`config.mk`:
```
export PLATFORM = ihp-sg13g2
export DESIGN_NAME = gpmc_master_flat
export DESIGN_NICKNAME = d
export VERILOG_FILES = /design/src/rtl/gpmc_master_if.sv /design/src/rtl/gpmc_master.sv /design/src/flat_wrapper.sv
export SDC_FILE = /design/constraint.sdc
export NUM_CORES = 1
export LEC_CHECK = 0
export ABC_AREA = 1
export BUFFER_PORTS_ARGS = -buffer_cell sg13g2_buf_2
export CAP_MARGIN = 20
export CORE_UTILIZATION = 42
export DETAILED_ROUTE_END_ITERATION = 16
export GPL_TIMING_DRIVEN = 0
export PLACE_DENSITY = 0.67
export SYNTH_ARGS = -nofsm -noshare
export SYNTH_HDL_FRONTEND = slang
export SYNTH_SLANG_ARGS = --single-unit
export TNS_END_PERCENT = 10
```
`constraint.sdc`:
```
create_clock -name clk -period 2.4 [get_ports clk]
set_input_delay 0.6 -clock clk [delete_from_list [all_inputs] [get_ports clk]]
set_output_delay 0.6 -clock clk [all_outputs]
set_load 0.02 [all_outputs]
```
`src/rtl/gpmc_master_if.sv`:
```
// Request/response port and multiplexed 16-bit GPMC bus of gpmc_master.
// The master modport is the initiator's view; slave is the user/responder side.
interface gpmc_master_if;
  logic        req_valid;
  logic        req_ready;
  logic        req_we;
  logic [15:0] req_addr;
  logic [15:0] req_wdata;
  logic [1:0]  req_be;
  logic        rsp_valid;
  logic [15:0] rsp_rdata;
  logic        rsp_err;

  logic        GPMC_CLK;
  logic        GPMC_CS;
  logic        GPMC_ADV;
  logic        GPMC_OE;
  logic        GPMC_WE;
  logic        GPMC_DIR;
  logic        GPMC_BE0;
  logic        GPMC_BE1;
  logic [15:0] GPMC_AD_OUT;
  logic        GPMC_AD_OE;
  logic [15:0] GPMC_AD_IN;
  logic        GPMC_WAIT;

  modport master (
    input  req_valid, req_we, req_addr, req_wdata, req_be, GPMC_AD_IN, GPMC_WAIT,
    output req_ready, rsp_valid, rsp_rdata, rsp_err,
    output GPMC_CLK, GPMC_CS, GPMC_ADV, GPMC_OE, GPMC_WE, GPMC_DIR,
    output GPMC_BE0, GPMC_BE1, GPMC_AD_OUT, GPMC_AD_OE
  );

  modport slave (
    output req_valid, req_we, req_addr, req_wdata, req_be, GPMC_AD_IN, GPMC_WAIT,
    input  req_ready, rsp_valid, rsp_rdata, rsp_err,
    input  GPMC_CLK, GPMC_CS, GPMC_ADV, GPMC_OE, GPMC_WE, GPMC_DIR,
    input  GPMC_BE0, GPMC_BE1, GPMC_AD_OUT, GPMC_AD_OE
  );
endinterface

```
`src/rtl/gpmc_master.sv`:
```
// Single-word multiplexed-AD GPMC initiator, GPMC_CLK = clk/2, all bus pins registered.
// Define GPMC_MASTER_WAIT_EN to honour GPMC_WAIT with a WAIT_TIMEOUT-bounded extension.
module gpmc_master #(
  parameter int unsigned RD_LATENCY   = 2,
  parameter int unsigned WAIT_TIMEOUT = 15
) (
  input logic          clk,
  input logic          rst_n,
  gpmc_master_if.master bus
);

  typedef enum logic [2:0] {S_IDLE, S_ADDR, S_LAT, S_WDATA, S_END} state_e;

  typedef struct packed {
    logic        clk;
    logic        cs;
    logic        adv;
    logic        oe;
    logic        we;
    logic        dir;
    logic [1:0]  be_n;
    logic [15:0] ad_out;
    logic        ad_oe;
  } bus_t;

  localparam bus_t BUS_IDLE = '{clk: 1'b0, cs: 1'b1, adv: 1'b1, oe: 1'b1, we: 1'b1,
                                dir: 1'b0, be_n: 2'b11, ad_out: 16'h0000, ad_oe: 1'b0};
  localparam logic [3:0] LAT_LAST = 4'(RD_LATENCY - 1);

  state_e      state_q, state_d;
  logic [3:0]  cnt_q, cnt_d;
  bus_t        bus_q, bus_d;
  logic        ready_q, ready_d;
  logic        rsp_valid_q, rsp_valid_d;
  logic        rsp_err_q, rsp_err_d;
  logic [15:0] rdata_q, rdata_d;
  logic        we_q, we_d;
  logic [15:0] addr_q, addr_d;
  logic [15:0] wdata_q, wdata_d;
  logic [1:0]  be_q, be_d;

  logic accept;
  logic phase_last;
  logic wait_ext;
  logic wait_to;

  assign accept     = bus.req_valid & ready_q;
  // Last clk of the final GPMC_CLK period of a data phase: where WAIT is judged.
  assign phase_last = ((state_q == S_LAT) || (state_q == S_WDATA)) &&
                      !bus_q.clk && (cnt_q == 4'd0);

`ifdef GPMC_MASTER_WAIT_EN
  localparam logic [7:0] WAIT_MAX = 8'(WAIT_TIMEOUT);
  logic [7:0] wcnt_q;

  assign wait_ext = bus.GPMC_WAIT && (wcnt_q != WAIT_MAX);
  assign wait_to  = bus.GPMC_WAIT && (wcnt_q == WAIT_MAX);

  always_ff @(posedge clk) begin
    if (!rst_n)                     wcnt_q <= 8'd0;
    else if (state_q == S_ADDR)     wcnt_q <= 8'd0;
    else if (phase_last && wait_ext) wcnt_q <= wcnt_q + 8'd1;
  end
`else
  logic unused_wait;
  assign unused_wait = bus.GPMC_WAIT;
  assign wait_ext    = 1'b0;
  assign wait_to     = 1'b0;
`endif

  // Request payload captured on accept, held for the whole transaction.
  assign we_d    = accept ? bus.req_we    : we_q;
  assign addr_d  = accept ? bus.req_addr  : addr_q;
  assign wdata_d = accept ? bus.req_wdata : wdata_q;
  assign be_d    = accept ? bus.req_be    : be_q;

  // NOTE: every variable gets a default before the case so no path leaves it unassigned (no latch).
  always_comb begin
    state_d     = state_q;
    cnt_d       = cnt_q;
    rsp_valid_d = 1'b0;
    rsp_err_d   = 1'b0;
    rdata_d     = rdata_q;
    bus_d       = BUS_IDLE;
    bus_d.clk   = 1'b0;

    case (state_q)
      S_IDLE: begin
        if (accept) begin
          state_d   = S_ADDR;
          cnt_d     = 4'd1;
          bus_d.clk = 1'b1;
        end
      end
      default: begin
        bus_d.clk = ~bus_q.clk;
        // Phase changes only at the end of a whole GPMC_CLK period.
        if (!bus_q.clk) begin
          if (cnt_q != 4'd0) begin
            cnt_d = cnt_q - 4'd1;
          end else begin
            case (state_q)
              S_ADDR: begin
                state_d = we_q ? S_WDATA : S_LAT;
                cnt_d   = we_q ? 4'd0 : LAT_LAST;
              end
              S_LAT, S_WDATA: begin
                if (!wait_ext) begin
                  state_d     = S_END;
                  rsp_valid_d = 1'b1;
                  rsp_err_d   = wait_to;
                  if (state_q == S_LAT) rdata_d = bus.GPMC_AD_IN;
                end
              end
              S_END: begin
                state_d   = S_IDLE;
                bus_d.clk = 1'b0;
              end
              default: state_d = S_IDLE;
            endcase
          end
        end
      end
    endcase

    case (state_d)
      S_ADDR: begin
        bus_d.cs     = 1'b0;
        bus_d.adv    = 1'b0;
        bus_d.be_n   = ~be_d;
        bus_d.ad_out = addr_d;
        bus_d.ad_oe  = 1'b1;
      end
      S_LAT: begin
        bus_d.cs   = 1'b0;
        bus_d.oe   = 1'b0;
        bus_d.dir  = 1'b1;
        bus_d.be_n = ~be_d;
      end
      S_WDATA: begin
        bus_d.cs     = 1'b0;
        bus_d.we     = 1'b0;
        bus_d.be_n   = ~be_d;
        bus_d.ad_out = wdata_d;
        bus_d.ad_oe  = 1'b1;
      end
      default: ;
    endcase

    ready_d = (state_d == S_IDLE);
  end

  // NOTE: sequential state uses non-blocking assignments only, so every flop sees pre-edge values.
  always_ff @(posedge clk) begin
    if (!rst_n) begin
      state_q     <= S_IDLE;
      cnt_q       <= 4'd0;
      bus_q       <= BUS_IDLE;
      ready_q     <= 1'b0;
      rsp_valid_q <= 1'b0;
      rsp_err_q   <= 1'b0;
      rdata_q     <= 16'h0000;
    end else begin
      state_q     <= state_d;
      cnt_q       <= cnt_d;
      bus_q       <= bus_d;
      ready_q     <= ready_d;
      rsp_valid_q <= rsp_valid_d;
      rsp_err_q   <= rsp_err_d;
      rdata_q     <= rdata_d;
    end
  end

  // NOTE: payload registers have no reset; they are always loaded on accept before being used.
  always_ff @(posedge clk) begin
    we_q    <= we_d;
    addr_q  <= addr_d;
    wdata_q <= wdata_d;
    be_q    <= be_d;
  end

  assign bus.req_ready   = ready_q;
  assign bus.rsp_valid   = rsp_valid_q;
  assign bus.rsp_err     = rsp_err_q;
  assign bus.rsp_rdata   = rdata_q;
  assign bus.GPMC_CLK    = bus_q.clk;
  assign bus.GPMC_CS     = bus_q.cs;
  assign bus.GPMC_ADV    = bus_q.adv;
  assign bus.GPMC_OE     = bus_q.oe;
  assign bus.GPMC_WE     = bus_q.we;
  assign bus.GPMC_DIR    = bus_q.dir;
  assign bus.GPMC_BE0    = bus_q.be_n[0];
  assign bus.GPMC_BE1    = bus_q.be_n[1];
  assign bus.GPMC_AD_OUT = bus_q.ad_out;
  assign bus.GPMC_AD_OE  = bus_q.ad_oe;

endmodule

```
`src/flat_wrapper.sv`:
```
// flat-port wrapper written by rule: the top's interface ports become plain ports
module gpmc_master_flat 
#(
  parameter int unsigned RD_LATENCY   = 2,
  parameter int unsigned WAIT_TIMEOUT = 15
)
  (clk, rst_n, bus_req_valid, bus_req_we, bus_req_addr, bus_req_wdata, bus_req_be, bus_GPMC_AD_IN, bus_GPMC_WAIT, bus_req_ready, bus_rsp_valid, bus_rsp_rdata, bus_rsp_err, bus_GPMC_CLK, bus_GPMC_CS, bus_GPMC_ADV, bus_GPMC_OE, bus_GPMC_WE, bus_GPMC_DIR, bus_GPMC_BE0, bus_GPMC_BE1, bus_GPMC_AD_OUT, bus_GPMC_AD_OE);
  gpmc_master_if bus_i ();
  input logic clk;
  input logic rst_n;
  input wire logic [$bits(bus_i.req_valid)-1:0] bus_req_valid;
  input wire logic [$bits(bus_i.req_we)-1:0] bus_req_we;
  input wire logic [$bits(bus_i.req_addr)-1:0] bus_req_addr;
  input wire logic [$bits(bus_i.req_wdata)-1:0] bus_req_wdata;
  input wire logic [$bits(bus_i.req_be)-1:0] bus_req_be;
  input wire logic [$bits(bus_i.GPMC_AD_IN)-1:0] bus_GPMC_AD_IN;
  input wire logic [$bits(bus_i.GPMC_WAIT)-1:0] bus_GPMC_WAIT;
  output wire logic [$bits(bus_i.req_ready)-1:0] bus_req_ready;
  output wire logic [$bits(bus_i.rsp_valid)-1:0] bus_rsp_valid;
  output wire logic [$bits(bus_i.rsp_rdata)-1:0] bus_rsp_rdata;
  output wire logic [$bits(bus_i.rsp_err)-1:0] bus_rsp_err;
  output wire logic [$bits(bus_i.GPMC_CLK)-1:0] bus_GPMC_CLK;
  output wire logic [$bits(bus_i.GPMC_CS)-1:0] bus_GPMC_CS;
  output wire logic [$bits(bus_i.GPMC_ADV)-1:0] bus_GPMC_ADV;
  output wire logic [$bits(bus_i.GPMC_OE)-1:0] bus_GPMC_OE;
  output wire logic [$bits(bus_i.GPMC_WE)-1:0] bus_GPMC_WE;
  output wire logic [$bits(bus_i.GPMC_DIR)-1:0] bus_GPMC_DIR;
  output wire logic [$bits(bus_i.GPMC_BE0)-1:0] bus_GPMC_BE0;
  output wire logic [$bits(bus_i.GPMC_BE1)-1:0] bus_GPMC_BE1;
  output wire logic [$bits(bus_i.GPMC_AD_OUT)-1:0] bus_GPMC_AD_OUT;
  output wire logic [$bits(bus_i.GPMC_AD_OE)-1:0] bus_GPMC_AD_OE;
  assign bus_i.req_valid = bus_req_valid;
  assign bus_i.req_we = bus_req_we;
  assign bus_i.req_addr = bus_req_addr;
  assign bus_i.req_wdata = bus_req_wdata;
  assign bus_i.req_be = bus_req_be;
  assign bus_i.GPMC_AD_IN = bus_GPMC_AD_IN;
  assign bus_i.GPMC_WAIT = bus_GPMC_WAIT;
  assign bus_req_ready = bus_i.req_ready;
  assign bus_rsp_valid = bus_i.rsp_valid;
  assign bus_rsp_rdata = bus_i.rsp_rdata;
  assign bus_rsp_err = bus_i.rsp_err;
  assign bus_GPMC_CLK = bus_i.GPMC_CLK;
  assign bus_GPMC_CS = bus_i.GPMC_CS;
  assign bus_GPMC_ADV = bus_i.GPMC_ADV;
  assign bus_GPMC_OE = bus_i.GPMC_OE;
  assign bus_GPMC_WE = bus_i.GPMC_WE;
  assign bus_GPMC_DIR = bus_i.GPMC_DIR;
  assign bus_GPMC_BE0 = bus_i.GPMC_BE0;
  assign bus_GPMC_BE1 = bus_i.GPMC_BE1;
  assign bus_GPMC_AD_OUT = bus_i.GPMC_AD_OUT;
  assign bus_GPMC_AD_OE = bus_i.GPMC_AD_OE;
  gpmc_master #(.RD_LATENCY(RD_LATENCY), .WAIT_TIMEOUT(WAIT_TIMEOUT)) u_core (.clk(clk), .rst_n(rst_n), .bus(bus_i));
endmodule
```
After elaboration in Yosys (flattened, before gate mapping)
Index checks and enable logic that the tools add are counted.
{"block": "word_totals", "ff_bits": 85, "out_inout_bits": 44, "word_cells": 71}
{"block": "op_classes", "add_sub_neg": 1, "eq_ne": 9, "mux": 27, "n_bitwise": 6, "n_reduce_logical": 10}
{"op": "17-bit one-hot mux with 2 select lines", "n": 1}
{"op": "16-bit 2-to-1 mux", "n": 2}
{"op": "4-bit 2-to-1 mux", "n": 5}
{"op": "1-bit 2-to-1 mux", "n": 13}
{"op": "3-bit by 2-bit equality test with 1-bit output, second input constant", "n": 4}
{"op": "3-bit 2-to-1 mux", "n": 4}
{"op": "3-bit by 1-bit equality test with 1-bit output, second input constant", "n": 2}
{"op": "3-bit logical NOT", "n": 2}
{"op": "3-bit one-hot mux with 2 select lines", "n": 1}
{"op": "5-bit AND reduction", "n": 1}
{"op": "1-bit NOT", "n": 4}
{"op": "4-bit nonzero test", "n": 1}
{"op": "4-bit OR reduction", "n": 1}
{"op": "4-bit by 1-bit subtractor with 4-bit output, second input constant", "n": 1}
{"op": "3-bit equality test, second input constant", "n": 1}
{"op": "3-bit AND reduction", "n": 1}
{"op": "3-bit nonzero test", "n": 1}
{"op": "3-bit OR reduction", "n": 1}
{"op": "2-bit 2-to-1 mux", "n": 1}
{"op": "2-bit by 1-bit != test with 1-bit output, second input constant", "n": 1}
{"op": "2-bit != test, second input constant", "n": 1}
{"op": "2-bit NOT", "n": 1}
{"op": "2-bit AND reduction", "n": 1}
{"op": "2-bit OR reduction", "n": 1}
{"op": "1-bit bitwise AND", "n": 1}

Depth between registers and ports, before layout
Gate-level depths: netlist (run 1).
{"block": "depth", "depth_word": 9, "ltp_mapped": 9, "mapped_depth_nobuf": 9}

Least setup slack after synthesis (run 1)
Ideal clock, no wire load.
{"block": "synth_timing", "path_type": "input to register", "startpoint": "in bus_req_valid", "endpoint": "reg u_core.bus_q, in the netlist u_core.bus.GPMC_AD_OUT[0]", "arrival_ns": 1.347, "required_ns": 2.276, "path_slack_ns": 0.929, "stages": 9, "path_buffers": 3, "cell_sequence": "nand2_1 buf_2 nor2_1 a21oi_1 nand2_1 buf_4 buf_4 nand3_1 a21oi_1"}
{"block": "synth_between", "elab_chain_len": 5}
{"item": "start: declaration", "line_no": "flat_wrapper.sv:11", "rtl": "input wire logic [$bits(bus_i.req_valid)-1:0] bus_req_valid;"}
{"item": "1-bit bitwise AND (*)", "line_no": "gpmc_master.sv:47", "rtl": "assign accept = bus.req_valid & ready_q;"}
{"item": "3-bit 2-to-1 mux", "line_no": "gpmc_master.sv:89", "rtl": "if (accept) begin"}
{"item": "3-bit 2-to-1 mux", "line_no": "gpmc_master.sv:87", "rtl": "case (state_q)"}
{"item": "3-bit by 2-bit equality test with 1-bit output or 3-bit by 1-bit equality test with 1-bit output (tied branches)", "line_no": "gpmc_master.sv:126", "rtl": "case (state_d)"}
{"item": "17-bit one-hot mux with 2 select lines (*)", "line_no": "gpmc_master.sv:126"}
{"item": "end signal: assignment", "line_no": "gpmc_master.sv:166", "rtl": "bus_q <= bus_d;"}
{"item": "end: declaration", "line_no": "gpmc_master.sv:32", "rtl": "bus_t bus_q, bus_d;"}
Every way passes the cells marked *; elsewhere a longest branch is shown, timed or not.
A chain may end at the register's enable or synchronous reset.

Final worst setup path (run 1)
{"block": "layout_timing", "startpoint": "in bus_req_valid", "endpoint": "reg u_core.bus_q, in the netlist u_core.bus.GPMC_AD_OUT[1]"}
The elaborated chain is that of the path after synthesis.

==> results.py, run 1 <==
metrics = {
    "worst_setup_path": {
        "cp.arrival_ns": 2.19,
        "endpoint": "u_core.bus.GPMC_AD_OUT[1]",
        "critPathLaunch": "bus_req_valid",
        "cp_max_fo": 8,
        "critPathBufInv": 7,
        "cp-start-kind": "input port",
        "cpPeakStageDelay_ns": 0.21,
        "ff2ff_path_depth": 12,
        "r2r_slack_ns": 0.54,
        "critPathTopFamily": "buffers and inverters",
        "critical_path.most_common_cell": "buf_1",
        "r2r_end": "u_core.bus.GPMC_AD_OUT[1]",
        "critPathRequiredTime_ns": 2.60,
        "slowest_stage": "buf_1",
        "crit_chain": "buf_2 > nand2_1 > buf_2 > buf_1 > nor2_1 > a21oi_1 > nand2_1 > buf_4 > buf_1 > buf_4 > buf_1 > nand3_1 > a21oi_1",
        "crit_cells": 13,
        "rr_startpoint": "u_core.bus.req_ready",
        "endpoint_kind": "register",
        "critPathKind": "input port to register",
    },
    "cts": {
        "hold_buffers": 0,
        "cts_buffer_depth": 2,
        "cts.sinks": 85,
        "cts_tree": "built",
        "clk_pin_slew_ns": 0.03,
        "cts_root_buf": "buf_4",
        "insertion_delay_ns": 0.34,
        "cts_resized": 0,
        "cts_made_buffers": 17,
        "postCtsSetupBuffers": 0,
        "h-tree-depth": 4,
    },
    "final_layout": {
        "fin_nets": 581,
        "syn_to_final_growth_pct": 31.9,
        "drive_above_1_share_pct": 23.9,
        "n_antenna_cell": 0,
        "design_area_mm2": 0.00850,
    },
    "sta": {
        "period_share_pct": 82.7,
        "finalHoldViolCount": 0,
        "slew_viol_final": 0,
        "relSlewSlack_pct": 88.9,
        "worst_pin_slew_ns": 0.279,
        "fmax_ghz": 0.504,
        "clock_skew_ns": 0.00887,
        "setup_ws_ns": 0.415,
        "rsz0062_at_grt": "no",
        "period_minus_slack_ns": 1.98,
        "setup_violations": 0,
        "setup_tns_ns": 0,
        "drv_fanout": 1,
    },
    "flow_run": {
        "cap_violations": 0,
    },
    "grt": {
        "grt_use_metal4_pct": 0,
        "grt_pass1_wl_um": 20600,
        "metal3_usage_pct": 11.8,
        "grt_pass1_vias": 2908,
        "grtUsageTotal_pct": 7.42,
        "antenna_found_initial": 0,
        "grt_overflow": 0,
        "grt_max_degree": 17,
        "top_usage_layer": "Metal2",
        "metal2_usage_pct": 18.6,
    },
    "synthesis": {
        "synthCells": 310,
        "ys_seq_area_share_pct": 64.6,
        "syn_area_mm2": 0.00644,
        "synth.largest_area_cell": "dfrbpq_1",
        "synth_top_flop_cell": "dfrbpq_1",
        "ys_types": 23,
        "synth.ff_latch_count": 85,
        "synth_warnings": 1,
        "ys_top_cells_by_area": "dfrbpq_1 (65%), mux2_1 (9.9%), nand3_1 (5.5%)",
        "synth.top_cell.area_share_pct": 64.6,
        "syn_avg_cell_area_um2": 20.8,
    },
    "outcome": {
        "status": "finished, violations left",
        "violations": "fanout limit",
    },
    "pwr": {
        "peakVddDrop_mv": 4.65,
        "combPwrFrac_pct": 23.5,
        "seq_power_share_pct": 56.8,
        "switching_share_pct": 23.2,
        "leakagePower_nw": 445,
        "p_int_mw": 3.46,
        "p_clk_share_pct": 19.7,
        "powerDensity_mw_per_mm2": 531,
        "p_switching_mw": 1.05,
    },
    "worst_hold_path": {
        "hp-class": "register to register",
    },
    "place": {
        "io_buffers": 95,
        "postPlaceCellArea_mm2": 0.00805,
        "dp_hpwl_um": 10500,
        "place_ws_ns": 0.0523,
        "gp_congestion": 0.541,
    },
    "floorplan": {
        "tap-cell-count": 0,
        "pin_count": 99,
        "initial_core_util_pct": 43.2,
        "dieWidth_um": 159,
        "dieArea_mm2": 0.0252,
        "rows": 32,
        "core_area_mm2": 0.0149,
        "die_h_um": 159,
    },
    "route": {
        "ant_nets": 0,
        "drt_wl_total_um": 13200,
        "vias_per_cell": 4.99,
        "wl_per_cell_um": 24.7,
        "drt_iter0_drc": 179,
        "dr.pass1.iters": 4,
        "vias": 2670,
        "drc": 0,
    },
}
[metal layers]
| metal | wire length (um) | share of wire (%) |
|---|---|---|
| Metal5 | 0 | 0 |
| Metal4 | 198 | 1.5 |
| Metal3 | 6120 | 46 |
| Metal2 | 6900 | 52 |
[worst min path at each step]
stage	startpoint	cells after the start	end
2_1_floorplan	u_core.cnt_q[3]	2	u_core.cnt_q[3]
3_3_place_gp	u_core.bus.rsp_rdata[14]	2	u_core.bus.rsp_rdata[14]
3_5_place_dp	u_core.bus.rsp_rdata[5]	2	u_core.bus.rsp_rdata[5]
4_1_cts	u_core.bus.rsp_rdata[4]	2	u_core.bus.rsp_rdata[4]
5_1_grt	u_core.bus.rsp_rdata[8]	2	u_core.bus.rsp_rdata[8]
6_report	u_core.bus.rsp_rdata[8]	2	u_core.bus.rsp_rdata[8]
[worst reg2reg max path, stage delays in order (launching register included)]
cell and delay (ns):
dfrbpq_1 0.18, nand2_1 0.05, buf_2 0.09, buf_1 0.19
nor2_1 0.16, a21oi_1 0.09, nand2_1 0.06, buf_4 0.10
buf_1 0.20, buf_4 0.17, buf_1 0.21, nand3_1 0.14
a21oi_1 0.09
[kinds of logic after synthesis]
logic type / count (synthesis) / share of synthesized area [%]
xor+xnor: 1 / 0.225
other cells: 2 / 0.225
buf+inv: 49 / 5.94
simple gates: 81 / 11.0
compound gates: 57 / 8.11
flops: 85 / 64.6
mux: 35 / 9.85
[synth_stat cells (4+ instances only)]
cell type / n
dfrbpq_1: 85
nand3_1: 39
a21oi_1: 37
mux2_1: 35
inv_1: 31
o21ai_1: 19
nand2_1: 12
nor2_1: 12
buf_1: 10
buf_8: 4
nor2_2: 4
nor3_1: 4
[cells in the final DEF, fill, tap and decap left out, types with 12 or more instances in the layout]
| master | count |
|---|---|
| dfrbpq_1 | 85 |
| tiehi | 85 |
| buf_8 | 20 |
| nand2_1 | 12 |
| mux2_1 | 35 |
| nand3_1 | 39 |
| a21oi_1 | 37 |
| o21ai_1 | 19 |
| nor2_1 | 12 |
| buf_1 | 28 |
| buf_2 | 97 |
| inv_1 | 42 |
[sequential cells by signal (all words and copies together) (netlist names), 2 cells and up]
signal,count
u_core.addr_q,16
u_core.be_q,2
u_core.bus.GPMC_AD_OUT,16
u_core.bus.rsp_rdata,16
u_core.cnt_q,4
u_core.state_q,3
u_core.wdata_q,16
[cell type report]
type	count	area [um2]
fill	824	6420
sequential	85	4160
multi-input combinational	174	1880
timing repair buffer	113	992
tie	86	624
clock buffer	17	392
buffer	18	214
inverter	31	169
clock inverter	11	59.9
[power groups by stage]
stage / Clock (mW) / Combinational [mW] / Sequential, mW
6_report: 0.887 / 1.06 / 2.56
2_1_floorplan: 0 / 0.658 / 2.62
4_1_cts: 0.908 / 1.08 / 2.57
3_5_place_dp: 0 / 1.07 / 2.59
5_1_grt: 0.968 / 1.18 / 2.59
3_3_place_gp: 0 / 0.990 / 2.58
[per-stage QoR]
stage	hold slack, ns	total power, mW	util [%]	std cells
after floorplan	0.286	3.28	-	394
after global placement	0.275	3.57	53.1	489
after global routing	0.305	4.74	57.0	535
final	0.289	4.51	57.0	535
after CTS	0.290	4.55	57.0	535
after detailed placement	0.280	3.66	53.9	507
No activity file was read; power rests on OpenSTA's default activity.
==> run 2: changes to the inputs <==
- clock period: 2.4 -> 1.9 ns (I/O delays scaled with it)
==> run 2 against run 1 <==
Highest routed layer unchanged. Power increased by 26%. Sequential share of layout area about the same. The run still ends with fanout limit unresolved. Sequential power increased by 27%. Cell count unchanged. Critical endpoint is now u_core.bus.GPMC_AD_OUT[3]. Largest power group unchanged. Non-clock buffer count unchanged. Combinational power increased by 27%. Via count increased by 0.15%. First-iteration DRC count increased by 5.0%.
==> results.py, run 2 (synthesized netlist as in run 1, its figures left out) <==
metrics = {
    "cts": {
        "cts_made_buffers": 17,
        "cts.sinks": 85,
        "cts_tree": "built",
        "clk_pin_slew_ns": 0.04,
        "h-tree-depth": 4,
        "cts_root_buf": "buf_4",
        "cts_buffer_depth": 2,
        "insertion_delay_ns": 0.34,
    },
    "sta": {
        "slew_viol_final": 0,
        "fmax_ghz": 0.587,
        "period_minus_slack_ns": 1.70,
        "period_share_pct": 89.7,
        "worst_pin_slew_ns": 0.285,
        "drv_fanout": 1,
        "setup_violations": 0,
        "finalHoldViolCount": 0,
        "rsz0062_at_grt": "no",
        "relSlewSlack_pct": 88.6,
        "clock_skew_ns": 0.00933,
    },
    "worst_setup_path": {
        "r2r_slack_ns": 0.20,
        "r2r_end": "u_core.bus.GPMC_AD_OUT[3]",
        "rr_startpoint": "u_core.bus.req_ready",
        "critPathRequiredTime_ns": 2.11,
        "endpoint_kind": "register",
        "critPathLaunch": "bus_req_valid",
        "cp-start-kind": "input port",
        "cp.arrival_ns": 1.91,
        "cp_max_fo": 8,
        "ff2ff_path_depth": 12,
        "critPathKind": "input port to register",
    },
    "route": {
        "vias_per_cell": 5.00,
        "drt_iter0_drc": 188,
        "wl_per_cell_um": 24.7,
        "drc": 0,
        "vias": 2674,
        "ant_nets": 0,
        "drt_wl_total_um": 13200,
        "route.metal3.wl_um": 6130,
        "dr_wl_metal4_um": 221,
        "drt-metal2-wl_um": 6870,
        "dr.pass1.iters": 4,
    },
    "final_layout": {
        "fin_util_pct": 57.0,
        "fin_nets": 581,
        "fill_cells": 825,
        "drive_above_1_share_pct": 24.5,
        "mostFrequentLayoutCell": "buf_2",
        "syn_to_final_growth_pct": 32.0,
        "design_area_mm2": 0.00850,
        "n_antenna_cell": 0,
        "final_cell_mix": "buf_2 (100), dfrbpq_1 (85), tiehi (85)",
    },
    "worst_hold_path": {
        "min_to": "u_core.bus.rsp_rdata[8]",
        "hp-class": "register to register",
        "hp-start": "u_core.bus.rsp_rdata[8]",
        "hold_depth": 2,
    },
    "floorplan": {
        "die_h_um": 159,
        "core_area_mm2": 0.0149,
        "rows": 32,
        "pin_count": 99,
        "tap-cell-count": 0,
        "dieWidth_um": 159,
        "initial_core_util_pct": 43.2,
        "dieArea_mm2": 0.0252,
    },
    "grt": {
        "grt_max_degree": 17,
        "grt_pass1_wl_um": 20600,
        "grt_overflow": 0,
        "grtUsageTotal_pct": 7.42,
        "antenna_found_initial": 0,
        "grt_pass1_vias": 2908,
    },
    "place": {
        "postPlaceCellArea_mm2": 0.00805,
        "gp_congestion": 0.541,
        "io_buffers": 95,
        "dp_hpwl_um": 10500,
    },
    "pwr": {
        "powerDensity_mw_per_mm2": 671,
        "peakVddDrop_mv": 5.87,
        "leakagePower_nw": 444,
    },
    "outcome": {
        "status": "finished, violations left",
        "violations": "fanout limit",
    },
    "flow_run": {
        "cap_violations": 0,
    },
}
[run 2: changes by cell type in the layout (fill, tap and decap cells not counted)]
cell | previous run | this run
buf_2 | 97 | 100
buf_1 | 28 | 25
[run 2: critical path, stage by stage]
cell and delay [ns]:
buf_2 0.05, nand2_1 0.04, buf_2 0.09, buf_1 0.19, nor2_1 0.16, a21oi_1 0.09, nand2_1 0.06, buf_4 0.10
buf_2 0.14, buf_8 0.11, buf_1 0.18, nand3_1 0.12, a21oi_1 0.10
[run 2: final cells by class]
cell class              instances  area (um2)  share of cell area [%]
multi-input cells             174        1880                    22.1
flip-flops and latches         85        4160                    49.0
plain buffers                  18         214                    2.52
inverters                      31         169                    1.98
clock buffers                  17         392                    4.61
clock inverters                11        59.9                   0.704
tie cells                      86         624                    7.34
repair buffers                113         998                    11.7
[run 2: routing by layer]
metal   vias up  share of wire, %  track usage (%)
Metal1     1472                 -                -
Metal2     1164                52             18.6
Metal4        0               1.7                0
Metal5        -                 0                0
Metal3       38                46             11.8
[run 2: stage by stage]
step | worst slack, ns | power (mW) | hold slack, ns | std cells | TNS (ns)
after floorplan | 0.554 | 4.14 | 0.286 | 394 | 0
after global placement | 0.260 | 4.51 | 0.275 | 489 | 0
after detailed placement | -0.323 | 4.62 | 0.280 | 507 | -4.83
after CTS | 0.0130 | 5.75 | 0.290 | 535 | 0
after global routing | 0.0332 | 5.99 | 0.288 | 535 | 0
final | 0.196 | 5.70 | 0.289 | 535 | 0
[run 2: where the power goes]
part | switching (mW) | total (mW) | internal (mW)
clock network | 0.464 | 1.12 | 0.652
logic | 0.746 | 1.35 | 0.604
registers | 0.113 | 3.24 | 3.12
[run 2: how the worst max path moves through the flow]
stage | end | depth (start not counted)
after floorplan | u_core.bus.GPMC_AD_OUT[0] | 9
after global placement | u_core.bus.GPMC_AD_OUT[3] | 9
after detailed placement | u_core.bus.GPMC_AD_OUT[3] | 13
after CTS | u_core.bus.GPMC_AD_OUT[3] | 12
after global routing | u_core.bus.GPMC_AD_OUT[2] | 12
final | u_core.bus.GPMC_AD_OUT[3] | 13
[run 2: what timing repair did]
action	4_1_cts	5_1_grt
setup endpoints to repair	0	17
gates resized for setup	0	3
hold endpoints to repair	0	0
setup buffers	0	0
hold buffers	0	0
==> run 3: changes to the inputs <==
- CORE_ASPECT_RATIO: not set -> 0.6
- PLACE_DENSITY: 0.67 -> 0.7
==> run 3 against run 2 <==
The run still ends with fanout limit unresolved. Wire length shrank 2.3%. Global-route usage shrank 0.45 points. Count of clock-buffer cells in the layout is the same. Via count grew 1.6%. Critical path depth is the same. Largest cell class unchanged.
==> results.py, run 3 (synthesized netlist as in run 1, its figures left out) <==
metrics = {
    "worst_setup_path": {
        "endpoint_kind": "register",
        "cp_max_fo": 8,
        "cp-start-kind": "input port",
        "critPathLaunch": "bus_req_valid",
        "cp.arrival_ns": 1.90,
        "critPathKind": "input port to register",
        "cpPeakStageDelay_ns": 0.19,
        "rr_startpoint": "u_core.bus.req_ready",
        "ff2ff_path_depth": 12,
        "crit_chain": "buf_2 > nand2_1 > buf_2 > buf_1 > nor2_1 > a21oi_1 > nand2_1 > buf_4 > buf_2 > buf_8 > buf_1 > nand3_1 > a21oi_1",
        "critPathRequiredTime_ns": 2.06,
        "critical_path.most_common_cell": "buf_2",
        "slowest_stage": "buf_1",
    },
    "floorplan": {
        "dieWidth_um": 195,
        "die_h_um": 131,
        "initial_core_util_pct": 42.8,
        "pin_count": 99,
        "dieArea_mm2": 0.0255,
        "rows": 25,
        "tap-cell-count": 0,
        "core_area_mm2": 0.0151,
    },
    "cts": {
        "cts_root_buf": "buf_8",
        "cts_made_buffers": 17,
        "cts_tree": "built",
        "cts.sinks": 85,
        "insertion_delay_ns": 0.30,
        "hold_buffers": 0,
        "cts_buffer_depth": 2,
        "h-tree-depth": 4,
        "clk_pin_slew_ns": 0.03,
        "cts_resized": 0,
        "postCtsSetupBuffers": 0,
    },
    "sta": {
        "drv_fanout": 1,
        "slew_viol_final": 0,
        "setup_ws_ns": 0.166,
        "finalHoldViolCount": 0,
        "worst_pin_slew_ns": 0.301,
        "setup_tns_ns": 0,
        "period_share_pct": 91.3,
        "setup_violations": 0,
        "rsz0062_at_grt": "no",
        "relSlewSlack_pct": 88.0,
        "period_minus_slack_ns": 1.73,
        "fmax_ghz": 0.577,
        "clock_skew_ns": 0.0138,
    },
    "grt": {
        "grt_max_degree": 17,
        "antenna_found_initial": 0,
        "grt_overflow": 0,
        "grtUsageTotal_pct": 6.96,
        "grt_pass1_wl_um": 20000,
        "grt_pass1_vias": 2955,
    },
    "worst_hold_path": {
        "hp-class": "register to register",
        "hold_depth": 2,
        "hp-start": "u_core.bus.rsp_rdata[13]",
    },
    "pwr": {
        "powerDensity_mw_per_mm2": 726,
        "leakagePower_nw": 441,
        "peakVddDrop_mv": 9.87,
    },
    "route": {
        "dr.pass1.iters": 4,
        "vias_per_cell": 5.08,
        "drt_wl_total_um": 12900,
        "wl_per_cell_um": 24.1,
        "drc": 0,
        "ant_nets": 0,
        "drt_iter0_drc": 125,
        "vias": 2717,
    },
    "place": {
        "postPlaceCellArea_mm2": 0.00805,
        "io_buffers": 95,
        "gp_congestion": 0.528,
        "dp_hpwl_um": 10300,
        "dpl.cell_count": 507,
        "place_ws_ns": -0.285,
    },
    "final_layout": {
        "n_antenna_cell": 0,
        "final_cells": 535,
        "syn_to_final_growth_pct": 37.5,
        "final_cell_mix": "buf_2 (99), dfrbpq_1 (85), tiehi (85)",
        "fin_util_pct": 58.8,
        "fin_nets": 581,
        "drive_above_1_share_pct": 24.3,
        "mostFrequentLayoutCell": "buf_2",
        "design_area_mm2": 0.00886,
    },
    "outcome": {
        "violations": "fanout limit",
        "status": "finished, violations left",
    },
    "flow_run": {
        "cap_violations": 0,
    },
}
[run 3: final cells by class]
type                    count  area, um2
flip-flops and latches     85       4160
multi-input cells         174       1880
clock buffers              17        749
fillers                   824       6200
repair buffers            113        996
tie cells                  86        624
clock inverters            11       59.9
inverters                  31        169
plain buffers              18        214
[run 3: through the flow]
step | hold WS [ns] | total power, mW
2_1_floorplan | 0.286 | 4.14
3_3_place_gp | 0.274 | 4.50
3_5_place_dp | 0.278 | 4.60
4_1_cts | 0.288 | 6.47
5_1_grt | 0.305 | 6.71
6_report | 0.287 | 6.43
[run 3: where the power goes]
part,switching (mW),internal [mW]
clock,0.575,1.28
sequential,0.110,3.13
combinational,0.739,0.601
[run 3: final timing paths]
check                               end  slack, ns
max          u_core.bus.GPMC_AD_OUT[15]       0.17
min            u_core.bus.rsp_rdata[13]       0.29
min reg2reg    u_core.bus.rsp_rdata[13]       0.29
max reg2reg  u_core.bus.GPMC_AD_OUT[15]       0.20
[run 3: metal layers]
| metal | up-vias | GRT usage [%] | wire, um |
|---|---|---|---|
| Metal5 | - | 0 | 0 |
| Metal4 | 0 | 0 | 127 |
| Metal3 | 44 | 12.7 | 6510 |
| Metal2 | 1196 | 15.4 | 6280 |
| Metal1 | 1477 | - | - |
[run 3: critical path, delay by kind of cell]
kind                   cells  cell delay [ns]
AND/OR/NAND/NOR            4             0.38
AO/OA/AOI/OAI              2             0.19
buffers and inverters      7             0.85
